File: src/rtl/demux_1x2_32b_buf_pkg.sv
// Shared constants and buffer state encoding for the registered 1-to-2 demux.
// The optional per-output transfer counters are enabled by the DEMUX_CNT_EN macro.
package demux_pkg;

   localparam int DEF_DATA_W = 32;
   localparam int DEF_CNT_W  = 16;

   localparam logic SEL_Y0 = 1'b0;
   localparam logic SEL_Y1 = 1'b1;

   typedef enum logic {
      EMPTY = 1'b0,
      FULL  = 1'b1
   } buf_state_t;

endpackage

File: src/rtl/demux_1x2_32b_buf_hold_reg.sv
// One-entry valid/ready holding register (EMPTY <-> FULL) used once per demux output.
// With DEMUX_CNT_EN defined it also counts the words drained through it.
module hold_reg_32b
   import demux_pkg::*;
#(
   parameter int DATA_W = DEF_DATA_W
`ifdef DEMUX_CNT_EN
   ,
   parameter int CNT_W  = DEF_CNT_W
`endif
) (
   input  logic              clk,
   input  logic              reset,
   input  logic              load,
   input  logic [DATA_W-1:0] din,
   input  logic              out_ready,
   output logic [DATA_W-1:0] data,
   output logic              full,
   output logic              can_load
`ifdef DEMUX_CNT_EN
   ,
   output logic [CNT_W-1:0]  cnt
`endif
);

   buf_state_t        state;
   buf_state_t        state_next;
   logic [DATA_W-1:0] data_q;
   logic [DATA_W-1:0] data_next;
   logic              drain;

   assign drain    = (state == FULL) && out_ready;
   assign can_load = (state == EMPTY) || out_ready;
   assign data     = data_q;
   assign full     = (state == FULL);

   // A load wins over a same-cycle drain so the buffer can stream one word per cycle.
   always_comb begin
      state_next = state;
      data_next  = data_q;
      if (load) begin
         state_next = FULL;
         data_next  = din;
      end else if (drain) begin
         state_next = EMPTY;
      end
   end

   always_ff @(posedge clk) begin
      if (reset) begin
         state  <= EMPTY;
         data_q <= '0;
      end else begin
         state  <= state_next;
         data_q <= data_next;
      end
   end

`ifdef DEMUX_CNT_EN
   always_ff @(posedge clk) begin
      if (reset) begin
         cnt <= '0;
      end else if (drain) begin
         cnt <= cnt + 1'b1;
      end
   end
`endif

endmodule

File: src/rtl/demux_1x2_32b_buf.sv
// Registered 1-to-2 demultiplexer: steers each accepted word into one of two holding buffers.
// Define DEMUX_CNT_EN to add the Cnt0/Cnt1 delivered-word counters.
module demux_1x2_32b_buf
   import demux_pkg::*;
#(
   parameter int DATA_W = DEF_DATA_W,
   parameter int CNT_W  = DEF_CNT_W
) (
   input  logic              Clk,
   input  logic              Reset,
   input  logic [DATA_W-1:0] X,
   input  logic              Sel,
   input  logic              In_Valid,
   output logic              In_Ready,
   output logic [DATA_W-1:0] Y0,
   output logic              Y0_Valid,
   input  logic              Y0_Ready,
   output logic [DATA_W-1:0] Y1,
   output logic              Y1_Valid,
   input  logic              Y1_Ready
`ifdef DEMUX_CNT_EN
   ,
   output logic [CNT_W-1:0]  Cnt0,
   output logic [CNT_W-1:0]  Cnt1
`endif
);

   logic can_load0;
   logic can_load1;
   logic accept;
   logic load0;
   logic load1;

   // Readiness looks only at the selected buffer, so a stalled channel never blocks the other.
   assign In_Ready = (Sel == SEL_Y1) ? can_load1 : can_load0;
   assign accept   = In_Valid && In_Ready;
   assign load0    = accept && (Sel == SEL_Y0);
   assign load1    = accept && (Sel == SEL_Y1);

   hold_reg_32b #(
      .DATA_W   (DATA_W)
`ifdef DEMUX_CNT_EN
      ,
      .CNT_W    (CNT_W)
`endif
   ) u_buf0 (
      .clk      (Clk),
      .reset    (Reset),
      .load     (load0),
      .din      (X),
      .out_ready(Y0_Ready),
      .data     (Y0),
      .full     (Y0_Valid),
      .can_load (can_load0)
`ifdef DEMUX_CNT_EN
      ,
      .cnt      (Cnt0)
`endif
   );

   hold_reg_32b #(
      .DATA_W   (DATA_W)
`ifdef DEMUX_CNT_EN
      ,
      .CNT_W    (CNT_W)
`endif
   ) u_buf1 (
      .clk      (Clk),
      .reset    (Reset),
      .load     (load1),
      .din      (X),
      .out_ready(Y1_Ready),
      .data     (Y1),
      .full     (Y1_Valid),
      .can_load (can_load1)
`ifdef DEMUX_CNT_EN
      ,
      .cnt      (Cnt1)
`endif
   );

endmodule

File: config.mk
export PLATFORM = asap7
export DESIGN_NAME = demux_1x2_32b_buf
export DESIGN_NICKNAME = d
export VERILOG_FILES = /design/src/rtl/demux_1x2_32b_buf_pkg.sv /design/src/rtl/demux_1x2_32b_buf_hold_reg.sv /design/src/rtl/demux_1x2_32b_buf.sv
export SDC_FILE = /design/constraint.sdc
export NUM_CORES = 1
export LEC_CHECK = 0
export ABC_AREA = 1
export BUFFER_PORTS_ARGS = -buffer_cell BUFx3_ASAP7_75t_R
export CAP_MARGIN = 20
export CORE_ASPECT_RATIO = 1.2
export CORE_MARGIN = 1
export CORE_UTILIZATION = 45
export CORNER = BC
export CTS_CLUSTER_SIZE = 28
export DETAILED_ROUTE_END_ITERATION = 8
export PLACE_DENSITY = 0.73
export SLEW_MARGIN = 20
export SYNTH_ARGS = -nofsm -noshare
export SYNTH_HDL_FRONTEND = slang
export SYNTH_HIERARCHICAL = 1
export SYNTH_MINIMUM_KEEP_SIZE = 0
export SYNTH_SLANG_ARGS = --single-unit
export TNS_END_PERCENT = 100
File: constraint.sdc
# times in ps, capacitances in fF
create_clock -name Clk -period 160 [get_ports Clk]
set_input_delay 32 -clock Clk [delete_from_list [all_inputs] [get_ports Clk]]
set_output_delay 32 -clock Clk [all_outputs]
set_load 0.5 [all_outputs]
Word level (Yosys, flattened, before mapping)
Cells that the tools add are included.

word-level totals
  input bits = 38
  output and inout port bits = 67
  register bits after elaboration = 66

cells by class
  reductions and logical operators = 9
  mux-type cells = 5
  bitwise gates (word level) = 3

operators with widths
  cell                number
  logical AND 1 bit   5
  2-to-1 mux 1 bit    5
  nonzero test 2 bit  2
  inverter 1 bit      3
  logical OR 1 bit    2

Logic depth before layout (Yosys ltp)
Gate-level depths: netlist (run 1).

  depth after elaboration = 6
  depth in mapped cells = 9
  depth with buffers taken out = 7

By module
The synthesis (run 1) kept the hierarchy.

modules (own cells, without submodules)
  module             seq. area each (um^2)  area an instance (um^2)  instances  cells each
  hold_reg_32b       9.623                  26.273                   2          177
  demux_1x2_32b_buf  0.000                  0.598                    1          7

Worst setup path before layout (run 1)
Ideal clock, no wire load.

  kind = reg2reg
  start point = register u_buf1.state, in the netlist u_buf1/full
  end point = register u_buf1.data_q[10], in the netlist u_buf1/data[10]
  path slack = 3.4 ps
  cell stages (with the launch flop) = 10
  library setup time = 15.3 ps
  buffers on the path = 2
  arrival = 141.2 ps
  required time = 144.7 ps
  cells stage by stage = DFFHQNx1 > INVx1 > NAND2x1 > NAND2x1 > NOR2x1 > BUFx12f > INVx11 > BUFx12f > NOR2x2 > NOR2x2

between the ends
  cells in the longest elaborated chain, start to end = 5

ends and longest elaborated chain
  what                    line                              source
  start, declared         demux_1x2_32b_buf_hold_reg.sv:26  buf_state_t state;
  start signal, assigned  demux_1x2_32b_buf_hold_reg.sv:54  state <= state_next;
  inverter 1 bit          demux_1x2_32b_buf_hold_reg.sv:33  assign can_load = (state == EMPTY) || out_ready;
  logical OR 1 bit        demux_1x2_32b_buf_hold_reg.sv:33
  via can_load1           demux_1x2_32b_buf.sv:29           logic can_load1;
  2-to-1 mux 1 bit        demux_1x2_32b_buf.sv:35           assign In_Ready = (Sel == SEL_Y1) ? can_load1 : can_load0;
  logical AND 1 bit       demux_1x2_32b_buf.sv:36           assign accept = In_Valid && In_Ready;
  logical AND 1 bit       demux_1x2_32b_buf.sv:38           assign load1 = accept && (Sel == SEL_Y1);
  via load1               demux_1x2_32b_buf.sv:32           logic load1;
  end signal, assigned    demux_1x2_32b_buf_hold_reg.sv:55  data_q <= data_next;
  end, declared           demux_1x2_32b_buf_hold_reg.sv:28  logic [DATA_W-1:0] data_q;

The timed path passes the listed nets, and every way through them passes these cells.
A chain may end at the register's enable or synchronous reset.

Final worst setup path (run 1)
  start point = register u_buf0.state, in the netlist u_buf0/full
  end point = output port In_Ready

between the ends
  cells in the longest elaborated chain, start to end = 3

ends and longest elaborated chain
  what                    line                              source
  start, declared         demux_1x2_32b_buf_hold_reg.sv:26
  start signal, assigned  demux_1x2_32b_buf_hold_reg.sv:54
  inverter 1 bit          demux_1x2_32b_buf_hold_reg.sv:33
  logical OR 1 bit        demux_1x2_32b_buf_hold_reg.sv:33
  via can_load0           demux_1x2_32b_buf.sv:28           logic can_load0;
  2-to-1 mux 1 bit        demux_1x2_32b_buf.sv:35
  end, declared           demux_1x2_32b_buf.sv:14           output logic In_Ready,

The timed path passes the listed nets, and every way through them passes these cells.

==> results.toml, run 1 <==
[timing]
rsz0062_at_grt = "true"
fin_skew_ps = 2.241
tightest_slew_ps = 61.74
hold_violations = 0
timing.slew.headroom_pct = 80.71
fin_crit_ps = 183.9
finalWorstSetupSlack_ps = -23.89
finalCritPeriodShare_pct = 114.9
setup_viol = 66
hold_slack_ps = 6.003
max_freq_mhz = 5438
slew_viol_final = 0

[power]
vdd_drop_max_mv = 9.354
power_density_nw_per_um2 = 22470
leakagePower_nw = 46.61

[route]
post-route-drc-count = 0
final_antenna_net_count = 0
num_vias = 3299
routedWlPerCell_um = 1.568
wl_um = 980
vias_per_cell = 5.278
drtIter0Drc = 38
drtPass1Iterations = 2

[flow_run]
maxCapViolations = 0

[synth]
yosys_warnings = 34
synth_nets = 399
synth_xor_xnor_area_share_pct = 0
yosysTopAreaCell = "DFFHQNx1"
yosysSeqAreaShare_pct = 36.21
ys_ff_latch = 66
synth_area_leaders = "DFFHQNx1 36%, NOR2x2 32%, OAI21x1 14%, INVx1 5.7%, BUFx12f 4.9%"
synthSimpleGateAreaFrac_pct = 35.06
synthAdderAreaFrac_pct = 0
synth_comb_area_leader = "simple AND/OR/NAND/NOR gates"
synthCells = 361
avgSynthCellArea_um2 = 0.1472
synth_compound_area_share_pct = 14.49
yosysTopAreaCellShare_pct = 36.21
syn_area_um2 = 53.14
yosysUniqueCellTypes = 14

[worst_setup_path]
reg2reg_depth = 10
cp-end-kind = "output pin"
critPathRequiredTime_ps = 128
timing.rr.end = "u_buf1/data[9]"
path_cells = "INVx1 > NAND2x1 > NAND2x2 > BUFx3 > NAND2x1 > BUFx3"
ff2ff_setup_slack_ps = -15
crit_path_start_kind = "register"
cp.buffers_inverters = 3
crit_path_max_incr_delay_ps = 38
slowest_stage = "DFFHQNx1"
worstPathArrival_ps = 152
worstPathMaxFanout = 2
critPathKind = "reg -> out"
rr_startpoint = "u_buf1/full"
path_delay_family = "flip-flops"

[clock_tree]
clk_pin_slew_ps = 16
cts_tree = "done"
htree_levels = 3
clkLatencyLatePin_ps = 46
ctsLongestPathBuffers = 2
numCtsBuffers = 9
clock-root-buffer = "BUFx4"
cts_sinks = 66

[min_path]
hold_end = "u_buf0/full"
min_path_cells = 3
hold_class = "in -> reg"
hold_start = "Reset"

[finish]
synthToLayoutAreaGrowth_pct = 35.17
layout_common_cells = "120 x NOR2x2, 118 x BUFx3, 68 x INVx1, 66 x DFFHQNx1, 64 x OAI21x1"
antenna_cells = 0
layout_commonest_cell = "NOR2x2"
fin_cells = 625
layout-drive-gt1-share_pct = 60.48
final_nets = 572

[placement]
place_inst = 569
gp_congestion = 0.5338
dp_hpwl_um = 760.4
portBuffers = 104

[run_status]
status = "complete, but fails checks"
violations = "negative setup slack"

[global_routing]
grt_usage_pct = 7.826
grt_pass1_vias = 3450
grt_max_degree = 18
overflow = 0
grt_pass1_wl_mm = 1.609

[floorplanning]
core_area_um2 = 114.7
die_area_um2 = 165.7
start_util_pct = 46.32
rows = 43
die_h_um = 13.90
io-pin-count = 105
dieWidth_um = 11.92
==> registers in the layout, indices dropped and copies added, names as in the netlist <==
register	cells
u_buf1/full	1
u_buf1/data	32
u_buf0/data	32
u_buf0/full	1
==> cell type report <==
type                    instances  area (um^2)
clock inverters                 3       0.2187
inverters                      74        3.616
repair buffers                181        17.86
clock buffers                  13        1.618
fillers                       572        42.89
multi-input cells             201        26.62
repair inverters                1       0.1458
flip-flops and latches         66        19.25
well taps                      86        2.508
==> power breakdown <==
part	internal, mW	switching (mW)
combinational	0.206	0.231
sequential	0.673	0.0119
clock	0.257	0.235
total	1.14	0.478
==> layer usage <==
layer  routed length, um  global-route usage (%)  vias to the layer above
M2                   343                   15.58                     1689
M3                   486                   15.36                      147
M5                    51                   3.240                        0
M6                     0                       0                        0
M7                     0                       0                        -
M4                    98                   4.286                       59
M1                     -                       -                     1404
==> worst register-to-register path, delay by kind of cell (launching register included) <==
kind                   cells  stage delay [ps]
buffers and inverters      5               84
DFF                        1               40
and+or+nand+nor            5               43
==> metrics by stage <==
step	utilization, %	setup TNS [ps]	setup slack, ps	area (um^2)	total power [mW]
after floorplan	-	0	3.408	53.14	0.9655
after global placement	56.95	-886.0	-21.87	65.33	1.100
after detailed placement	56.95	-956.2	-24.84	65.33	1.104
after CTS	61.09	-471.7	-24.14	70.09	1.608
after global routing	62.61	-1048	-32.05	71.84	1.663
final	62.61	-635.7	-23.89	71.84	1.614
==> synth_stat cells, drive strengths merged <==
master  count
DFFHQN     66
INV        74
OAI21      64
NOR2      130
NAND2       5
BUF        20
AOI21       2
==> worst max path at each step <==
stage / start / end / slack [ps] / depth (start not counted)
after global routing: u_buf0/full / In_Ready / -32 / 6
final: u_buf0/full / In_Ready / -24 / 6
after global placement: Y0_Ready / u_buf0/data[11] / -22 / 8
after floorplan: u_buf1/full / u_buf1/data[10] / 3 / 9
after CTS: u_buf0/full / In_Ready / -24 / 6
after detailed placement: Y0_Ready / u_buf0/data[14] / -25 / 8
==> kinds of logic after synthesis <==
| logic type | count (synthesis) |
|---|---|
| AND/OR/NAND/NOR | 135 |
| buffers and inverters | 94 |
| flip-flops | 66 |
| AO/OA/AOI/OAI | 66 |
==> what timing repair did <==
action | CTS | global route
pin swaps | 7 | 6
cloned | 1 | 0
endpoints found under the setup margin | 51 | 69
gates resized for setup | 17 | 14
hold buffers | 18 | 15
hold endpoints to repair | 28 | 28
setup buffers | 6 | 3
(Power assumes the default switching activity.)
==> run 2, diff against run 1 <==
--- a/config.mk
+++ b/config.mk
@@ -5,7 +5,6 @@
 export SDC_FILE = /design/constraint.sdc
 export NUM_CORES = 1
 export LEC_CHECK = 0
-export ABC_AREA = 1
 export BUFFER_PORTS_ARGS = -buffer_cell BUFx3_ASAP7_75t_R
 export CAP_MARGIN = 20
 export CORE_ASPECT_RATIO = 1.2
@@ -14,7 +13,8 @@
 export CORNER = BC
 export CTS_CLUSTER_SIZE = 28
 export DETAILED_ROUTE_END_ITERATION = 8
-export PLACE_DENSITY = 0.73
+export PLACE_DENSITY = 0.75
+export SETUP_SLACK_MARGIN = 50.0
 export SLEW_MARGIN = 20
 export SYNTH_ARGS = -nofsm -noshare
 export SYNTH_HDL_FRONTEND = slang
==> results.toml, run 2 <==
[worst_setup_path]
rr_startpoint = "u_buf1/full"
cp-end-kind = "output pin"
crit_path_start_kind = "register"
worstPathMaxFanout = 2
timing.rr.end = "u_buf1/data[26]"
critPathRequiredTime_ps = 128
crit_top_cell = "BUFx3"
crit_path_max_incr_delay_ps = 40
ff2ff_setup_slack_ps = -8
reg2reg_depth = 7
slowest_stage = "DFFHQNx1"
worstPathArrival_ps = 161
path_cells = "OR2x2 > BUFx3 > AND2x4 > AO21x2 > BUFx3"
critPathKind = "reg -> out"

[floorplanning]
die_h_um = 12.74
core_area_um2 = 93.82
dieWidth_um = 10.95
rows = 39
start_util_pct = 46.11
io-pin-count = 105
die_area_um2 = 139.5

[synth]
yosys_warnings = 34
synthFlopType = "DFFHQNx1"
synthCells = 357
yosysTopAreaCell = "DFFHQNx1"
netlist_top_cells_count = "71 x INVx1, 66 x DFFHQNx1, 64 x AND2x2, 64 x NOR2x1, 64 x OA21x2"
avgSynthCellArea_um2 = 0.1212
syn_area_um2 = 43.26
synth_area_leaders = "DFFHQNx1 44%, OA21x2 15%, AND2x2 13%, NOR2x1 13%, INVx1 7.2%"
ys_async_sr_fraction_pct = 0
synth_nets = 395
ys_ff_latch = 66
yosysTopAreaCellShare_pct = 44.49
yosysUniqueCellTypes = 13
yosysMostFrequentCell = "INVx1"
yosysSeqAreaShare_pct = 44.49

[flow_run]
maxCapViolations = 0

[power]
leakagePower_nw = 55.18
vdd_drop_max_mv = 6.460
power_density_nw_per_um2 = 21200
p_total_mw = 1.465

[placement]
portBuffers = 104
gp_congestion = 0.5284
dpl_worst_slack_ps = 0.9989
dpl_cell_area_um2 = 57.28
dp_hpwl_um = 648.3

[route]
post-route-drc-count = 0
final_antenna_net_count = 0
drtIter0Drc = 30
num_vias = 3446
vias_per_cell = 5.470
wl_um = 994
drtPass1Iterations = 2
routedWlPerCell_um = 1.578

[timing]
max_freq_mhz = 5186
hold_violations = 0
rsz0062_at_grt = "true"
setup_viol = 22
finalCritPeriodShare_pct = 120.5
fin_skew_ps = 3.490
finalSetupTns_ps = -111.1
timing.slew.headroom_pct = 85.93
fin_crit_ps = 192.8
tightest_slew_ps = 45.04
slew_viol_final = 0
finalWorstSetupSlack_ps = -32.82

[min_path]
hold_end = "u_buf0/data[15]"
hold_class = "in -> reg"
min_path_cells = 3
hold_start = "X[15]"

[run_status]
status = "complete, but fails checks"
violations = "negative setup slack"

[finish]
synthToLayoutAreaGrowth_pct = 59.79
final_nets = 585
antenna_cells = 0
fin_util_pct = 73.68
final_area_um2 = 69.12
layout_common_cells = "177 x BUFx3, 70 x INVx1, 66 x DFFHQNx1, 64 x OA21x2, 49 x AND2x4"
fillCellCount = 457
layout-drive-gt1-share_pct = 68.30
layout_commonest_cell = "BUFx3"

[global_routing]
grt_pass1_vias = 3416
grt_max_degree = 33
grt_pass1_wl_mm = 1.509
overflow = 0
grt_usage_pct = 8.405

[clock_tree]
cts_tree = "done"
numCtsBuffers = 9
cts_sinks = 66
ctsLongestPathBuffers = 2
clk_pin_slew_ps = 25
clock-root-buffer = "BUFx2"
htree_levels = 3
clkLatencyLatePin_ps = 46
==> run 2: worst max path at each step <==
stage	startpoint	end	slack, ps	cells after the start
after floorplan	u_buf0/full	u_buf0/data[0]	8	6
after global placement	Y0_Ready	u_buf0/data[2]	3	6
after detailed placement	Y1_Ready	u_buf1/data[10]	1	6
after CTS	u_buf1/full	In_Ready	-34	5
after global routing	u_buf1/full	In_Ready	-41	5
final	u_buf1/full	In_Ready	-33	5
==> run 2: worst max-delay path: cells and delay by family, from the launching register on <==
kind            cells  cell delay [ps]
compound gates      1               17
buf+inv             2               26
flops               1               40
simple gates        2               32
==> run 2: kinds of logic after synthesis <==
group / after synthesis / share of synthesized area [%]
buffers and inverters: 91 / 12.57
AOI/OAI and AO/OA: 67 / 15.87
and+or+nand+nor: 133 / 27.06
DFF: 66 / 44.49
==> run 2: routing by layer <==
layer / track usage [%] / wire length [um] / vias up
M1: - / - / 1432
M2: 16.54 / 355 / 1753
M3: 16.48 / 490 / 191
M4: 2.998 / 81 / 70
M5: 5.388 / 67 / 0
M6: 0 / 0 / 0
M7: 0 / 0 / -
==> run 2: through the flow <==
stage	hold slack [ps]	cells
3_3_place_gp	41.10	535
4_1_cts	1.221	608
5_1_grt	5.054	630
6_report	9.647	630
2_1_floorplan	26.73	357
3_5_place_dp	41.36	535
==> run 2: power by group <==
| part | internal [mW] | switching [mW] |
|---|---|---|
| combinational | 0.217 | 0.133 |
| sequential | 0.657 | 0.0179 |
| clock | 0.219 | 0.221 |
| total | 1.09 | 0.373 |
==> run 2: area by class of cell <==
cell class	count	area, um^2	area share, %
multi-input combinational	200	23.17	33.52
sequential	66	19.25	27.84
timing repair buffer	199	19.68	28.47
inverter	71	3.135	4.535
clock buffer	16	1.618	2.341
tap	78	2.274	3.290
==> run 2: repair_timing <==
| item | CTS | global route |
|---|---|---|
| pin swaps | 23 | 10 |
| gates cloned | 2 | 5 |
| endpoints found under the hold margin | 2 | 2 |
| resized for setup | 26 | 30 |
| setup buffers | 54 | 16 |
| endpoints found under the setup margin | 133 | 133 |
| hold buffers | 1 | 1 |
==> run 3, diff against run 2 <==
--- a/config.mk
+++ b/config.mk
@@ -13,6 +13,7 @@
 export CORNER = BC
 export CTS_CLUSTER_SIZE = 28
 export DETAILED_ROUTE_END_ITERATION = 8
+export HOLD_SLACK_MARGIN = 6.0
 export PLACE_DENSITY = 0.75
 export SETUP_SLACK_MARGIN = 50.0
 export SLEW_MARGIN = 20
==> constraint.sdc (replaced) <==
# times in ps, capacitances in fF
create_clock -name Clk -period 160 [get_ports Clk]
set_input_delay 8 -clock Clk [delete_from_list [all_inputs] [get_ports Clk]]
set_output_delay 8 -clock Clk [all_outputs]
set_load 0.5 [all_outputs]
==> results.toml, run 3 (same netlist as run 2, synthesis figures left out) <==
[route]
final_antenna_net_count = 0
post-route-drc-count = 0
routedWlPerCell_um = 1.489
vias_per_cell = 5.273
wl_mm = 1.035
drtPass1Iterations = 3
drtIter0Drc = 55
num_vias = 3665

[finish]
layout-drive-gt1-share_pct = 71.64
final_nets = 651
layout_commonest_cell = "BUFx3"
multi_input_area_um2 = 22.07
antenna_cells = 0
fillCellCount = 433
ff_latch_area_um2 = 19.25
synthToLayoutAreaGrowth_pct = 66.53
layout_common_cells = "183 x BUFx3, 82 x BUFx2, 70 x INVx1, 66 x DFFHQNx1, 64 x OA21x2"
fin_util_pct = 76.78

[floorplanning]
die_h_um = 12.74
core_area_um2 = 93.82
die_area_um2 = 139.5
io-pin-count = 105
rows = 39
start_util_pct = 46.11
dieWidth_um = 10.95

[clock_tree]
clkLatencyLatePin_ps = 46
htree_levels = 3
cts_tree = "done"
numCtsBuffers = 9
clock-root-buffer = "BUFx2"
ctsLongestPathBuffers = 2
cts_sinks = 66
clk_pin_slew_ps = 25

[placement]
portBuffers = 104
dpl_worst_slack_ps = 0.5180
gp_congestion = 0.5246
dp_hpwl_um = 641.8

[worst_setup_path]
worstPathMaxFanout = 2
crit_path_start_kind = "register"
critPathRequiredTime_ps = 152
critPathKind = "reg -> out"
worstPathArrival_ps = 163
cp-end-kind = "output pin"

[global_routing]
grt_usage_pct = 9.218
grt_pass1_vias = 3793
overflow = 0
grt_pass1_wl_mm = 1.659
grt_max_degree = 23

[timing]
rsz0062_at_grt = "true"
setup_viol = 1
finalWorstSetupSlack_ps = -10.55
tightest_slew_ps = 39.50
hold_violations = 0
finalCritPeriodShare_pct = 106.6
hold_slack_ps = 0.6797
fin_crit_ps = 170.5
slew_viol_final = 0
max_freq_mhz = 5863
timing.slew.headroom_pct = 87.66
fin_skew_ps = 4.073

[power]
p_total_mw = 1.498
power_density_nw_per_um2 = 20790
leakagePower_nw = 55.81
vdd_drop_max_mv = 6.966

[run_status]
status = "complete, but fails checks"
violations = "negative setup slack"

[flow_run]
maxCapViolations = 0

[min_path]
hold_class = "in -> reg"
## run 3: cell count changes in the layout (fill, tap and decap cells not counted)
cell,delta
BUFx2,+69
AND2x2,+17
AND2x4,-17
BUFx6f,-7
BUFx3,+6
BUFx12f,-2
BUFx4f,-2
AND3x2,+1
AND3x4,-1
BUFx12,+1
## run 3: final timing paths
check / startpoint / to / slack, ps / cells after the start
max: u_buf1/full / In_Ready / -11 / 5
min: Y1_Ready / u_buf1/full / 0.7 / 5
max reg2reg: u_buf0/full / u_buf0/data[13] / 0.01 / 5
min reg2reg: u_buf0/data[29] / u_buf0/data[29] / 51 / 2
## run 3: cell type report
cell class	instances	area share (%)
sequential	66	26.72
clock buffer	15	2.307
timing repair buffer	265	32.83
inverter	71	4.351
tap	78	3.157
multi-input combinational	200	30.64
## run 3: power by group
part	internal [mW]	switching, mW
registers	0.657	0.0181
logic	0.228	0.137
clock network	0.238	0.220
total	1.12	0.374
## run 3: timing repair
item | 4_1_cts | 5_1_grt
pin swaps | 23 | 4
resized for setup | 21 | 0
hold buffers | 70 | 2
endpoints found under the setup margin | 133 | 133
gates cloned | 1 | 0
endpoints found under the hold margin | 66 | 3
setup buffers | 56 | 16
## run 3: stage by stage
stage	cell area [um^2]	cells	TNS, ps
2_1_floorplan	47.02	357	0
3_3_place_gp	57.23	535	0
5_1_grt	72.04	695	-55.35
3_5_place_dp	57.23	535	0
6_report	72.04	695	-10.55
4_1_cts	70.49	677	-11.61
## run 3: critical path, cell delays in order (launching register included)
cell      delay, ps
DFFHQNx1         41
OR2x2            19
BUFx3            14
AND2x4           13
AO21x2           17
BUFx3            12
## run 3: routing by layer
| metal | GRT usage [%] | wire length (um) | vias up |
|---|---|---|---|
| M7 | 0 | 0 | - |
| M2 | 16.71 | 356 | 1862 |
| M3 | 20.57 | 557 | 172 |
| M1 | - | - | 1563 |
| M5 | 4.144 | 53 | 0 |
| M6 | 0 | 0 | 0 |
| M4 | 3.312 | 67 | 68 |
